[src/rtl/div_pkg.sv]
// Shared types and helpers for the sequential restoring divider.
// Sign helpers work on a fixed wide vector; callers zero-extend in and truncate out.
package div_pkg;

  localparam int DIV_MAX_W = 128;

  typedef enum logic [1:0] {
    IDLE = 2'd0,
    CALC = 2'd1,
    FIX  = 2'd2,
    DONE = 2'd3
  } div_state_e;

  function automatic int clog2(input int value);
    int res;
    res = 0;
    while ((32'd1 << res) < value) begin
      res = res + 1;
    end
    return res;
  endfunction

  function automatic logic [DIV_MAX_W-1:0] neg_if(input logic [DIV_MAX_W-1:0] x,
                                                  input logic                 en);
    logic [DIV_MAX_W-1:0] res;
    if (en) begin
      res = ~x + DIV_MAX_W'(1'b1);
    end else begin
      res = x;
    end
    return res;
  endfunction

  // The low WIDTH bits of the wide negation equal the WIDTH-bit two's complement.
  function automatic logic [DIV_MAX_W-1:0] abs_val(input logic [DIV_MAX_W-1:0] x,
                                                   input logic                 is_neg);
    return neg_if(x, is_neg);
  endfunction

endpackage

[src/rtl/seq_divider_if.sv]
// Operand/result handshake bundle between the ALU and the sequential divider.
interface seq_divider_if #(
  parameter int WIDTH = 64
);
  logic             in_valid;
  logic             in_ready;
  logic             signed_mode;
  logic [WIDTH-1:0] a;
  logic [WIDTH-1:0] b;
  logic             out_valid;
  logic             out_ready;
  logic [WIDTH-1:0] quo;
  logic [WIDTH-1:0] r;
  logic             ovf;
  logic             dz;

  modport master (
    output in_valid, signed_mode, a, b, out_ready,
    input  in_ready, out_valid, quo, r, ovf, dz
  );

  modport slave (
    input  in_valid, signed_mode, a, b, out_ready,
    output in_ready, out_valid, quo, r, ovf, dz
  );
endinterface

[src/rtl/div_step.sv]
// One restoring-division iteration: shift in a dividend bit, trial-subtract the divisor.
module div_step #(
  parameter int WIDTH = 64
) (
  input  logic [WIDTH-1:0] rem,
  input  logic             dvd_bit,
  input  logic [WIDTH-1:0] dvs,
  output logic [WIDTH-1:0] rem_nxt,
  output logic             q_bit
);

  logic [WIDTH:0] shifted_s;
  logic [WIDTH:0] diff_s;

  // rem < dvs always holds, so the WIDTH+1-bit difference sign is exact.
  always_comb begin
    shifted_s = {rem, dvd_bit};
    diff_s    = shifted_s - {1'b0, dvs};
    q_bit     = ~diff_s[WIDTH];
    if (q_bit) begin
      rem_nxt = diff_s[WIDTH-1:0];
    end else begin
      rem_nxt = shifted_s[WIDTH-1:0];
    end
  end

endmodule

[src/rtl/seq_divider.sv]
// Multi-cycle radix-2 restoring divider, signed or unsigned, with valid/ready on both sides.
// Exceptional operands are preloaded as the raw result and finish through FIX.
module seq_divider
  import div_pkg::*;
#(
  parameter int WIDTH = 64
) (
  input logic          clk,
  input logic          rst_n,
  seq_divider_if.slave bus
);

  localparam int               CNT_W    = clog2(WIDTH);
  localparam logic [CNT_W-1:0] CNT_LAST = CNT_W'(WIDTH - 1);
  localparam logic [CNT_W-1:0] CNT_ONE  = CNT_W'(1);
  localparam logic [WIDTH-1:0] MIN_VAL  = {1'b1, {(WIDTH-1){1'b0}}};
  localparam logic [WIDTH-1:0] ONES_VAL = {WIDTH{1'b1}};

  div_state_e       state_r;
  div_state_e       state_nxt_s;
  logic [CNT_W-1:0] cnt_r;
  logic [WIDTH-1:0] rem_r;
  logic [WIDTH-1:0] dvd_r;
  logic [WIDTH-1:0] dvs_r;
  logic             neg_quo_r;
  logic             neg_rem_r;
  logic             dz_pend_r;
  logic             ovf_pend_r;
  logic [WIDTH-1:0] quo_r;
  logic [WIDTH-1:0] r_r;
  logic             dz_r;
  logic             ovf_r;
  logic             in_ready_r;
  logic             out_valid_r;

  logic             accept_s;
  logic             b_zero_s;
  logic             ovf_case_s;
  logic             a_neg_s;
  logic             b_neg_s;
  logic [WIDTH-1:0] a_abs_s;
  logic [WIDTH-1:0] b_abs_s;
  logic [WIDTH-1:0] quo_fix_s;
  logic [WIDTH-1:0] rem_fix_s;
  logic [WIDTH-1:0] rem_step_s;
  logic             q_bit_s;

  assign accept_s   = bus.in_valid & in_ready_r;
  assign b_zero_s   = (bus.b == {WIDTH{1'b0}});
  assign ovf_case_s = bus.signed_mode & (bus.a == MIN_VAL) & (bus.b == ONES_VAL);
  assign a_neg_s    = bus.signed_mode & bus.a[WIDTH-1];
  assign b_neg_s    = bus.signed_mode & bus.b[WIDTH-1];
  assign a_abs_s    = WIDTH'(abs_val(DIV_MAX_W'(bus.a), a_neg_s));
  assign b_abs_s    = WIDTH'(abs_val(DIV_MAX_W'(bus.b), b_neg_s));
  assign quo_fix_s  = WIDTH'(neg_if(DIV_MAX_W'(dvd_r), neg_quo_r));
  assign rem_fix_s  = WIDTH'(neg_if(DIV_MAX_W'(rem_r), neg_rem_r));

  div_step #(.WIDTH(WIDTH)) u_step (
    .rem     (rem_r),
    .dvd_bit (dvd_r[WIDTH-1]),
    .dvs     (dvs_r),
    .rem_nxt (rem_step_s),
    .q_bit   (q_bit_s)
  );

  // Next-state decode.
  always_comb begin
    state_nxt_s = state_r;
    case (state_r)
      IDLE: begin
        if (accept_s) begin
          if (b_zero_s || ovf_case_s) begin
            state_nxt_s = FIX;
          end else begin
            state_nxt_s = CALC;
          end
        end else begin
          state_nxt_s = IDLE;
        end
      end
      CALC: begin
        if (cnt_r == {CNT_W{1'b0}}) begin
          state_nxt_s = FIX;
        end else begin
          state_nxt_s = CALC;
        end
      end
      FIX:  state_nxt_s = DONE;
      DONE: begin
        if (bus.out_ready) begin
          state_nxt_s = IDLE;
        end else begin
          state_nxt_s = DONE;
        end
      end
      default: state_nxt_s = IDLE;
    endcase
  end

  // State register and registered handshake flags.
  always_ff @(posedge clk or negedge rst_n) begin
    if (!rst_n) begin
      state_r     <= IDLE;
      in_ready_r  <= 1'b1;
      out_valid_r <= 1'b0;
    end else begin
      state_r     <= state_nxt_s;
      in_ready_r  <= (state_nxt_s == IDLE);
      out_valid_r <= (state_nxt_s == DONE);
    end
  end

  // Operand capture, iteration datapath and result registers.
  always_ff @(posedge clk or negedge rst_n) begin
    if (!rst_n) begin
      cnt_r      <= {CNT_W{1'b0}};
      rem_r      <= {WIDTH{1'b0}};
      dvd_r      <= {WIDTH{1'b0}};
      dvs_r      <= {WIDTH{1'b0}};
      neg_quo_r  <= 1'b0;
      neg_rem_r  <= 1'b0;
      dz_pend_r  <= 1'b0;
      ovf_pend_r <= 1'b0;
      quo_r      <= {WIDTH{1'b0}};
      r_r        <= {WIDTH{1'b0}};
      dz_r       <= 1'b0;
      ovf_r      <= 1'b0;
    end else begin
      case (state_r)
        IDLE: begin
          if (accept_s) begin
            cnt_r      <= CNT_LAST;
            dz_pend_r  <= b_zero_s;
            ovf_pend_r <= ovf_case_s & ~b_zero_s;
            if (b_zero_s) begin
              dvd_r     <= ONES_VAL;
              rem_r     <= bus.a;
              neg_quo_r <= 1'b0;
              neg_rem_r <= 1'b0;
            end else if (ovf_case_s) begin
              dvd_r     <= MIN_VAL;
              rem_r     <= {WIDTH{1'b0}};
              neg_quo_r <= 1'b0;
              neg_rem_r <= 1'b0;
            end else begin
              dvd_r     <= a_abs_s;
              dvs_r     <= b_abs_s;
              rem_r     <= {WIDTH{1'b0}};
              neg_quo_r <= a_neg_s ^ b_neg_s;
              neg_rem_r <= a_neg_s;
            end
          end
        end
        CALC: begin
          rem_r <= rem_step_s;
          dvd_r <= {dvd_r[WIDTH-2:0], q_bit_s};
          cnt_r <= cnt_r - CNT_ONE;
        end
        FIX: begin
          quo_r <= quo_fix_s;
          r_r   <= rem_fix_s;
          dz_r  <= dz_pend_r;
          ovf_r <= ovf_pend_r;
        end
        DONE: begin
          quo_r <= quo_r;
        end
        default: begin
          cnt_r <= {CNT_W{1'b0}};
        end
      endcase
    end
  end

  assign bus.in_ready  = in_ready_r;
  assign bus.out_valid = out_valid_r;
  assign bus.quo       = quo_r;
  assign bus.r         = r_r;
  assign bus.ovf       = ovf_r;
  assign bus.dz        = dz_r;

endmodule
[src/flat_wrapper.sv]
// flat-port wrapper written by rule: the top's interface ports become plain ports
module seq_divider_flat import div_pkg::*;
#(
  parameter int WIDTH = 64
)
  (clk, rst_n, bus_in_valid, bus_signed_mode, bus_a, bus_b, bus_out_ready, bus_in_ready, bus_out_valid, bus_quo, bus_r, bus_ovf, bus_dz);
  seq_divider_if #(.WIDTH(WIDTH)) bus_i ();
  input logic clk;
  input logic rst_n;
  input wire logic [$bits(bus_i.in_valid)-1:0] bus_in_valid;
  input wire logic [$bits(bus_i.signed_mode)-1:0] bus_signed_mode;
  input wire logic [$bits(bus_i.a)-1:0] bus_a;
  input wire logic [$bits(bus_i.b)-1:0] bus_b;
  input wire logic [$bits(bus_i.out_ready)-1:0] bus_out_ready;
  output wire logic [$bits(bus_i.in_ready)-1:0] bus_in_ready;
  output wire logic [$bits(bus_i.out_valid)-1:0] bus_out_valid;
  output wire logic [$bits(bus_i.quo)-1:0] bus_quo;
  output wire logic [$bits(bus_i.r)-1:0] bus_r;
  output wire logic [$bits(bus_i.ovf)-1:0] bus_ovf;
  output wire logic [$bits(bus_i.dz)-1:0] bus_dz;
  assign bus_i.in_valid = bus_in_valid;
  assign bus_i.signed_mode = bus_signed_mode;
  assign bus_i.a = bus_a;
  assign bus_i.b = bus_b;
  assign bus_i.out_ready = bus_out_ready;
  assign bus_in_ready = bus_i.in_ready;
  assign bus_out_valid = bus_i.out_valid;
  assign bus_quo = bus_i.quo;
  assign bus_r = bus_i.r;
  assign bus_ovf = bus_i.ovf;
  assign bus_dz = bus_i.dz;
  seq_divider #(.WIDTH(WIDTH)) u_core (.clk(clk), .rst_n(rst_n), .bus(bus_i));
endmodule
[config.mk]
export PLATFORM = ihp-sg13g2
export DESIGN_NAME = seq_divider_flat
export DESIGN_NICKNAME = d
export VERILOG_FILES = /design/src/rtl/div_pkg.sv /design/src/rtl/seq_divider_if.sv /design/src/rtl/div_step.sv /design/src/rtl/seq_divider.sv /design/src/flat_wrapper.sv
export SDC_FILE = /design/constraint.sdc
export NUM_CORES = 1
export LEC_CHECK = 0
export BUFFER_PORTS_ARGS = -buffer_cell sg13g2_buf_2
export CORE_AREA = 18 18 336 339
export CTS_CLUSTER_DIAMETER = 100
export DETAILED_ROUTE_END_ITERATION = 7
export DIE_AREA = 0 0 354 357
export GPL_TIMING_DRIVEN = 0
export SLEW_MARGIN = 0
export SYNTH_ARGS = -nofsm -noshare
export SYNTH_HDL_FRONTEND = slang
export SYNTH_SLANG_ARGS = --single-unit
[constraint.sdc]
create_clock -name clk -period 3.7 [get_ports clk]
set_clock_uncertainty 0.05 [all_clocks]
set_input_delay 0.37 -clock clk [delete_from_list [all_inputs] [get_ports clk]]
set_output_delay 0.37 -clock clk [all_outputs]
set_load 0.02 [all_outputs]
==> flow_metrics.tcl, run 1 <==
set metrics [dict create \
    drive_gt1_frac 0.106 \
    area_delta_synth_final_pct 13.9 \
    most-common-layout-cells "buf_1, o21ai_1, nand2_1, dfrbpq_1, xnor2_1" \
    syn_avg_cell_area_sq_um 13.8 \
    ys_seq_area_frac 0.366 \
    diodes 0 \
    syn-num-nets 3400 \
    cts_sinks 336 \
    synth-main-ff-cell "dfrbpq_1" \
    yosysTopAreaCell "dfrbpq_1" \
    nWellTaps 0 \
    vias 24687 \
    worstSetupPathType "input pin to flop" \
    clock.fmax_mhz 280 \
    startpoint_type "input pin" \
    finalSetupTns_ps 0 \
    fin_util 0.508 \
    power_density_nw_per_um2 432 \
    antenna_found_initial 3 \
    crit_arrival_ps 3680 \
    portBuffers 214 \
    firstDrtPassIters 5 \
    pwr-share-comb 0.497 \
    gp_congestion 0.566 \
    viasPerCell 6.55 \
    yosysTopAreaCellShare 0.366 \
    p_int_mw 13.9 \
    timing.max_cap.violations 0 \
    layout_commonest_cell "buf_1" \
    timing.rr.start "u_core.rem_r[0]$_DFFE_PN0P_" \
    final_cells 3767 \
    place_ws_ps -390 \
    synthTopCellsByArea "dfrbpq_1, xnor2_1, o21ai_1" \
    htreeDepth 3 \
    switchingPower_mw 8.18 \
    core-area_sq_um 101000 \
    synth.distinct_cells 39 \
    drv_fanout 0 \
    syn-cell-area_sq_um 45000 \
    io_pins 265 \
    fillers 5991 \
    report.final.slew_viol_count 0 \
    path_clk_slew_ps 20 \
    start_util 0.446 \
    critPathLaunch "bus_b[0]" \
    p_leak_nw 3370 \
    grt_max_degree 11 \
    min_period_ps 3570 \
    clk_path_buf_depth 3 \
    syn_inst 3267 \
    endpoint_kind "flop" \
    holdWs_ps 229 \
    setup_violations 0 \
    drc 0 \
    grt_pass1_vias 24157 \
    final.setup.worst_slack_ps 130 \
    rsz0062_at_grt "false" \
    worstPathMaxFanout 8 \
    final_area_sq_um 51300 \
    gr-total-overflow 0 \
    hold_path_class "flop to flop" \
    worstPathRequired_ps 3810 \
    ant_nets 0 \
    routed_wl_um 134000 \
    min_from "u_core.bus.r[50]$_DFFE_PN0P_" \
    clockRootBuffer "buf_16" \
    fp.dieH_um 357 \
    power_mw 22.1 \
    cts_tree "built" \
    timing.final.hold_violations 0 \
    dieArea_sq_um 126000 \
    first_iter_violations 1977 \
    clockPowerShare 0.157 \
    core.rowCount 84 \
    nNetsFinal 3894 \
    worstSkewPairLatency_ps 290 \
    seqPwrFrac 0.346 \
    dp_hpwl_um 111000 \
    dp_cells 3703 \
    avgRoutedWirePerCell_um 35.6 \
    cts_hold_buf 0 \
    p_sw_frac 0.370 \
    synth_warnings 1 \
    ir_drop_uv 13900 \
    tightest_slew_ps 650 \
    cts_inserted_buffers 52 \
    status "completed" \
    die_w_um 354 \
    min_period_over_period 0.965 \
    relSlewSlack 0.741 \
    ys_ff_latch 336 \
    dpl_cell_area_sq_um 48600 \
    grt_first_pass_wirelength_um 191000 \
    grt_use_total 0.135 \
]
[path summary, 6_finish.rpt]
| check | end | slack [ps] | depth (start not counted) |
|---|---|---|---|
| hold / removal | u_core.bus.r[50]$_DFFE_PN0P_ | 230 | 2 |
| setup / recovery | u_core.dvs_r[42]$_DFFE_PN0P_ | 130 | 26 |
| min in group asynchronous | u_core.rem_r[33]$_DFFE_PN0P_ | 670 | 3 |
| hold reg to reg | u_core.bus.r[50]$_DFFE_PN0P_ | 230 | 2 |
| setup reg to reg | u_core.bus.r[63]$_DFFE_PN0P_ | 230 | 21 |
| max in group asynchronous | u_core.bus.quo[6]$_DFFE_PN0P_ | 1940 | 6 |
[registers in the layout, summed over array words and instances, names as in the netlist]
register / flops
u_core.dz_pend_r: 1
u_core.state_r: 2
u_core.bus.out_valid: 1
u_core.dvs_r: 64
u_core.bus.quo: 64
u_core.dvd_r: 64
u_core.cnt_r: 6
u_core.bus.in_ready: 1
u_core.neg_quo_r: 1
u_core.bus.r: 64
u_core.bus.dz: 1
u_core.neg_rem_r: 1
u_core.bus.ovf: 1
u_core.rem_r: 64
u_core.ovf_pend_r: 1
[cells by family (layout without fill, tap and decap cells)]
kind of cell | after synthesis | after routing | share of synthesized area
compound gates | 774 | 774 | 0.176
xor+xnor | 394 | 394 | 0.127
buf+inv | 584 | 1084 | 0.104
flops | 336 | 336 | 0.366
mux | 7 | 7 | 0.00282
simple gates | 1172 | 1172 | 0.225
[worst max-delay path, cell delays in order]
cell      delay [ps]
buf_4             80
nor4_2           170
and4_1           190
buf_2            100
and4_1           160
buf_2             80
and4_1           180
buf_8             90
nand4_1           90
buf_4            120
nor4_2           170
nand4_1          290
buf_4            170
nor3_2           110
nand2b_2          70
buf_4             90
or4_1            190
buf_4            130
nand2_2           70
nor2_2            70
buf_8             90
buf_2            150
buf_4            120
buf_1            160
nand2_1          110
o21ai_1           50
[synthesized netlist by cell type, types with 84 or more instances]
master	instances
o21ai_1	389
nand2_1	368
buf_1	339
dfrbpq_1	336
xnor2_1	261
nor2_1	234
a21oi_1	189
inv_1	152
xor2_1	133
a221oi_1	123
nor2b_1	84
nor3_1	84
[power by group through the flow]
stage / Clock (mW) / Combinational (mW) / Sequential, mW
2_1_floorplan: 0 / 7.34 / 7.93
3_3_place_gp: 0 / 10.2 / 7.75
3_5_place_dp: 0 / 10.7 / 7.69
4_1_cts: 3.46 / 10.8 / 7.66
5_1_grt: 3.60 / 12.0 / 7.75
6_report: 3.47 / 11.0 / 7.66
[layout make-up]
class | instances | area, sq um | share of cell area
Buffer | 432 | 3860 | 0.0752
Clock buffer | 58 | 2610 | 0.0509
Clock inverter | 2 | 16.3 | 0.000319
Inverter | 152 | 827 | 0.0161
Multi-Input combinational cell | 2347 | 23900 | 0.466
Sequential cell | 336 | 16500 | 0.321
Timing Repair Buffer | 440 | 3600 | 0.0702
[timing repair]
item | CTS | global route
setup buffers | 0 | 3
resized for setup | 3 | 11
pin swaps | 1 | 2
cloned | 0 | 0
setup endpoints to repair | 27 | 85
[routing by layer]
metal   global-route usage  vias to the layer above  wire, um
Metal4             0.00323                       31      7460
Metal2               0.290                    11607     57500
Metal1                   -                    12117         -
Metal5                   0                        -       379
Metal3               0.249                      932     68700
(Power assumes the default switching activity.)
==> inputs of run 2 (changes only) <==
Settings changed: CORE_AREA 18 18 336 339 to 18 18 428 267, DIE_AREA 0 0 354 357 to 0 0 446 285, TNS_END_PERCENT from default to 10.
==> run 2 against run 1 <==
Net effect: the flow now finishes with violations (fanout limit); utilization increased by 0.10 points; register-to-register slack about the same; global-route usage decreased by 0.14 points; worst setup slack got worse by 27 ps; clock-buffer cell count decreased by 1; combinational power about the same; critical path type unchanged; die area increased by 0.58%; clock power about the same; critical path depth unchanged; largest power group unchanged; routed wire length increased by 0.52%; non-clock buffer count decreased by 3; sequential share of layout area about the same.
==> flow_metrics.tcl, run 2 (synthesis results as in run 1) <==
set metrics [dict create \
    drv_fanout 1 \
    holdWs_ps 229 \
    rsz0062_at_grt "true" \
    setup_violations 0 \
    violations "fanout limit" \
    crit_arrival_ps 3700 \
    first_iter_violations 1512 \
    htreeDepth 3 \
    fp.dieH_um 285 \
    startpoint_type "input pin" \
    antenna_found_initial 1 \
    firstDrtPassIters 5 \
    portBuffers 214 \
    worstSetupPathType "input pin to flop" \
    worstPathRequired_ps 3810 \
    power_density_nw_per_um2 435 \
    dp_hpwl_um 112000 \
    worstSkewPairLatency_ps 290 \
    min_period_over_period 0.972 \
    whs_path_depth 2 \
    relSlewSlack 0.716 \
    min_period_ps 3600 \
    core-area_sq_um 101000 \
    timing.final.hold_violations 0 \
    place_ws_ps -252 \
    crit_top_cell "buf_4" \
    min_from "u_core.bus.quo[37]$_DFFE_PN0P_" \
    grt_use_total 0.133 \
    final_area_sq_um 51200 \
    status "complete, but fails checks" \
    clock.fmax_mhz 278 \
    timing.rr.start "u_core.rem_r[1]$_DFFE_PN0P_" \
    final.setup.worst_slack_ps 102 \
    nWellTaps 0 \
    clockRootBuffer "buf_16" \
    vias 24223 \
    start_util 0.447 \
    dpl_cell_area_sq_um 48600 \
    cts_tree "built" \
    path_clk_slew_ps 20 \
    cts_hold_buf 0 \
    slowest_delay_ps 260 \
    cp.depth 26 \
    drc 0 \
    viasPerCell 6.44 \
    die_w_um 446 \
    core.rowCount 65 \
    report.final.slew_viol_count 0 \
    area_delta_synth_final_pct 13.8 \
    endpoint_kind "flop" \
    ant_nets 0 \
    io_pins 265 \
    hold_path_class "flop to flop" \
    cp_num_buf_inv 12 \
    ir_drop_uv 14400 \
    grt_max_degree 9 \
    reg2reg_depth 20 \
    cts_inserted_buffers 51 \
    gr-total-overflow 0 \
    most-common-layout-cells "buf_1, o21ai_1, nand2_1, dfrbpq_1, buf_2" \
    dieArea_sq_um 127000 \
    grt_first_pass_wirelength_um 192000 \
    worstPathMaxFanout 8 \
    clk_path_buf_depth 3 \
    grt_pass1_vias 24621 \
    layout_commonest_cell "buf_1" \
    routed_wl_um 135000 \
    regToRegSetupSlack_ps 220 \
    r2r_end "u_core.bus.r[47]$_DFFE_PN0P_" \
    slowest_stage "nor4_2" \
    tightest_slew_ps 713 \
    drive_gt1_frac 0.108 \
    critPathTopFamily "simple AND/OR/NAND/NOR gates" \
    avgRoutedWirePerCell_um 35.8 \
    cts_sinks 336 \
    timing.max_cap.violations 0 \
    nNetsFinal 3890 \
    min_to "u_core.bus.quo[37]$_DFFE_PN0P_" \
    gp_congestion 0.547 \
    p_leak_nw 3350 \
]
[run 2: metrics by stage]
stage                     total power, mW  setup TNS (ps)  std cells  utilization
after floorplan                      15.3               0       3267            -
after global placement               18.1         -420570       3481        0.467
after detailed placement             18.6          -11530       3702        0.483
after CTS                            22.0               0       3759        0.508
after global routing                 23.5           -31.4       3761        0.509
final                                22.3               0       3762        0.509
[run 2: worst register-to-register path: cells and delay by family, from the launching register on]
kind | cells | stage delay, ps
AO/OA/AOI/OAI | 2 | 270
XOR/XNOR | 1 | 210
buffers and inverters | 7 | 850
AND/OR/NAND/NOR | 10 | 1810
flip-flops | 1 | 160
[run 2: how the worst max path moves through the flow]
stage                                      from  slack (ps)                        endpoint
floorplan                              bus_b[0]         680    u_core.dvd_r[56]$_DFFE_PN0P_
finish                                 bus_b[0]         100    u_core.dvs_r[45]$_DFFE_PN0P_
global route        u_core.rem_r[1]$_DFFE_PN0P_         -30    u_core.bus.r[63]$_DFFE_PN0P_
detailed placement                     bus_b[0]        -250    u_core.dvs_r[13]$_DFFE_PN0P_
global placement                          rst_n       -1460  u_core.bus.quo[43]$_DFFE_PN0P_
CTS                 u_core.rem_r[4]$_DFFE_PN0P_          50    u_core.rem_r[58]$_DFFE_PN0P_
[run 2: per-layer routing]
| metal | up-vias | GRT usage | share of wire | routed length (um) |
|---|---|---|---|---|
| Metal1 | 12113 | - | - | - |
| Metal2 | 11320 | 0.263 | 0.42 | 57000 |
| Metal3 | 728 | 0.261 | 0.53 | 71100 |
| Metal4 | 62 | 0.00319 | 0.037 | 4930 |
| Metal5 | - | 0.00433 | 0.012 | 1670 |
[run 2: report_power, final]
group | switching, mW | internal (mW)
clock | 1.22 | 2.24
combinational | 6.77 | 4.39
sequential | 0.361 | 7.30
total | 8.35 | 13.9
[run 2: layout make-up]
cell class,instances,area (sq um)
diodes,1,5.44
fillers,6007,49400
flip-flops and latches,336,16500
multi-input cells,2347,23900
inverters,152,827
plain buffers,432,3860
clock buffers,57,2590
repair buffers,437,3600
[run 2: repair_timing]
item                                   in CTS  in global routing
pin swaps                                   0                  3
endpoints found under the hold margin       0                  0
setup endpoints to repair                  17                103
gates resized for setup                     2                 21
setup buffers                               0                  2
==> inputs of run 3 (changes only) <==
Settings changed: CTS_BUF_LIST from default to sg13g2_buf_4.
==> run 3 against run 2 <==
Net effect: the run still ends with fanout limit unresolved; flip-flop and latch count stayed put; via count hardly changed; first-iteration DRC count is 2.4% higher; maximum frequency is 0.59% higher; critical path depth stayed put; final cell count hardly changed; power is 9.1% lower; hold slack worse by 150 ps; routed wire length is 0.27% lower; largest cell class unchanged.
==> flow_metrics.tcl, run 3 (synthesis results as in run 1) <==
set metrics [dict create \
    core.rowCount 65 \
    route.metal4.wl_um 4810 \
    dieArea_sq_um 127000 \
    gr-total-overflow 0 \
    timing.max_cap.violations 0 \
    portBuffers 214 \
    cts_inserted_buffers 51 \
    grt_first_pass_wirelength_um 191000 \
    htreeDepth 3 \
    area_delta_synth_final_pct 9.88 \
    vias 24214 \
    worstSetupPathType "input pin to flop" \
    p_leak_nw 3390 \
    relSlewSlack 0.716 \
    power_mw 20.3 \
    critPathLaunch "bus_b[0]" \
    top_usage_layer "Metal2" \
    avgRoutedWirePerCell_um 35.7 \
    grt_use_metal4 0.00168 \
    min_period_over_period 0.967 \
    report.final.slew_viol_count 0 \
    most-common-layout-cells "buf_1, o21ai_1, nand2_1, dfrbpq_1, xnor2_1" \
    rsz0062_at_grt "false" \
    final_cells 3764 \
    metal3_length_um 71200 \
    grt_pass1_vias 24551 \
    fillers 6170 \
    status "complete, but fails checks" \
    timing.rr.start "u_core.rem_r[28]$_DFFE_PN0P_" \
    multi_input_area_sq_um 23900 \
    clock.fmax_mhz 280 \
    endpoint_kind "flop" \
    clockRootBuffer "buf_4" \
    cts_tree "built" \
    firstDrtPassIters 5 \
    drive_gt1_frac 0.105 \
    worstPathMaxFanout 8 \
    nWellTaps 0 \
    fp.dieH_um 285 \
    drv_fanout 1 \
    min_from "bus_a[63]" \
    grt_use_total 0.133 \
    drc 0 \
    layout_commonest_cell "buf_1" \
    worstPathRequired_ps 3960 \
    nNetsFinal 3892 \
    core-area_sq_um 101000 \
    holdWs_ps 83.7 \
    violations "fanout limit" \
    ir_drop_uv 14400 \
    min_period_ps 3580 \
    cts_sinks 336 \
    die_w_um 446 \
    clk_path_buf_depth 3 \
    startpoint_type "input pin" \
    dp_cells 3702 \
    ff_latch_area_sq_um 16500 \
    first_iter_violations 1548 \
    setup_violations 0 \
    routed_wl_um 134000 \
    grt_max_degree 9 \
    hold_path_class "input pin to flop" \
    grt_use_metal2 0.262 \
    crit_arrival_ps 3840 \
    dp_hpwl_um 112000 \
    cts_hold_buf 0 \
    tightest_slew_ps 713 \
    path_clk_slew_ps 70 \
    worstSkewPairLatency_ps 460 \
    gp_congestion 0.547 \
    antenna_found_initial 1 \
    use_metal3 0.261 \
    start_util 0.447 \
    power_density_nw_per_um2 410 \
    finalSetupTns_ps 0 \
    io_pins 265 \
    viasPerCell 6.43 \
    ant_nets 0 \
    timing.final.hold_violations 0 \
    drt-metal2-wl_um 56700 \
]
==> run 3: cell types whose count changed in the layout (fill, tap and decap cells not counted), sizes merged <==
cell	before	now
buf	924	926
==> run 3: metrics by stage <==
stage                      util  worst slack [ps]  cell area (sq um)
after floorplan               -               682              45000
after global placement    0.467             -1460              47000
after detailed placement  0.483              -252              48600
after CTS                 0.491              45.2              49400
after global routing      0.492              5.38              49500
final                     0.492               123              49500
==> run 3: routing by layer <==
| metal | part of all wire | vias up |
|---|---|---|
| Metal1 | - | 12115 |
| Metal2 | 0.42 | 11289 |
| Metal3 | 0.53 | 733 |
| Metal4 | 0.036 | 77 |
| Metal5 | 0.012 | - |
==> run 3: area by class of cell <==
cell class,count,share of cell area
multi-input cells,2347,0.483
flip-flops and latches,336,0.333
plain buffers,432,0.0780
repair buffers,439,0.0726
clock buffers,57,0.0167
inverters,152,0.0167
diodes,1,0.000110
==> run 3: power by group <==
group | switching [mW] | internal (mW) | total [mW]
Combinational | 6.77 | 4.39 | 11.2
Sequential | 0.358 | 7.25 | 7.61
Clock | 0.924 | 0.569 | 1.50
Total | 8.05 | 12.2 | 20.3
==> run 3: final timing paths <==
check                      slack (ps)                           end  depth (start not counted)
max                               120  u_core.dvs_r[45]$_DFFE_PN0P_                         26
min                                80  u_core.dvd_r[63]$_DFFE_PN0P_                          3
max reg2reg                       230  u_core.rem_r[57]$_DFFE_PN0P_                         23
min reg2reg                       240  u_core.bus.r[52]$_DFFE_PN0P_                          2
max in group asynchronous        2150  u_core.bus.r[48]$_DFFE_PN0P_                          6
min in group asynchronous         290   u_core.dvs_r[3]$_DFFE_PN0P_                          2
==> run 3: what timing repair did <==
| item | CTS | global route |
|---|---|---|
| setup buffers | 0 | 4 |
| pin swaps | 0 | 3 |
| gates resized for setup | 2 | 10 |
| endpoints found under the setup margin | 19 | 58 |
==> run 3: worst max-delay path, stage by stage <==
cell      delay, ps
buf_4            80
nor4_2          190
and4_1          200
buf_2            90
and4_1          160
buf_2            90
and4_1          180
buf_8            90
nand4_1         130
buf_4           140
nor4_2          240
nand4_1         180
buf_4           130
nor3_2          100
nand2b_2         70
buf_4           100
or4_1           190
buf_4           130
nand2_2          60
nor2_2           60
buf_8            90
buf_1           230
buf_4           150
buf_1           160
nand2_1         150
o21ai_1          70
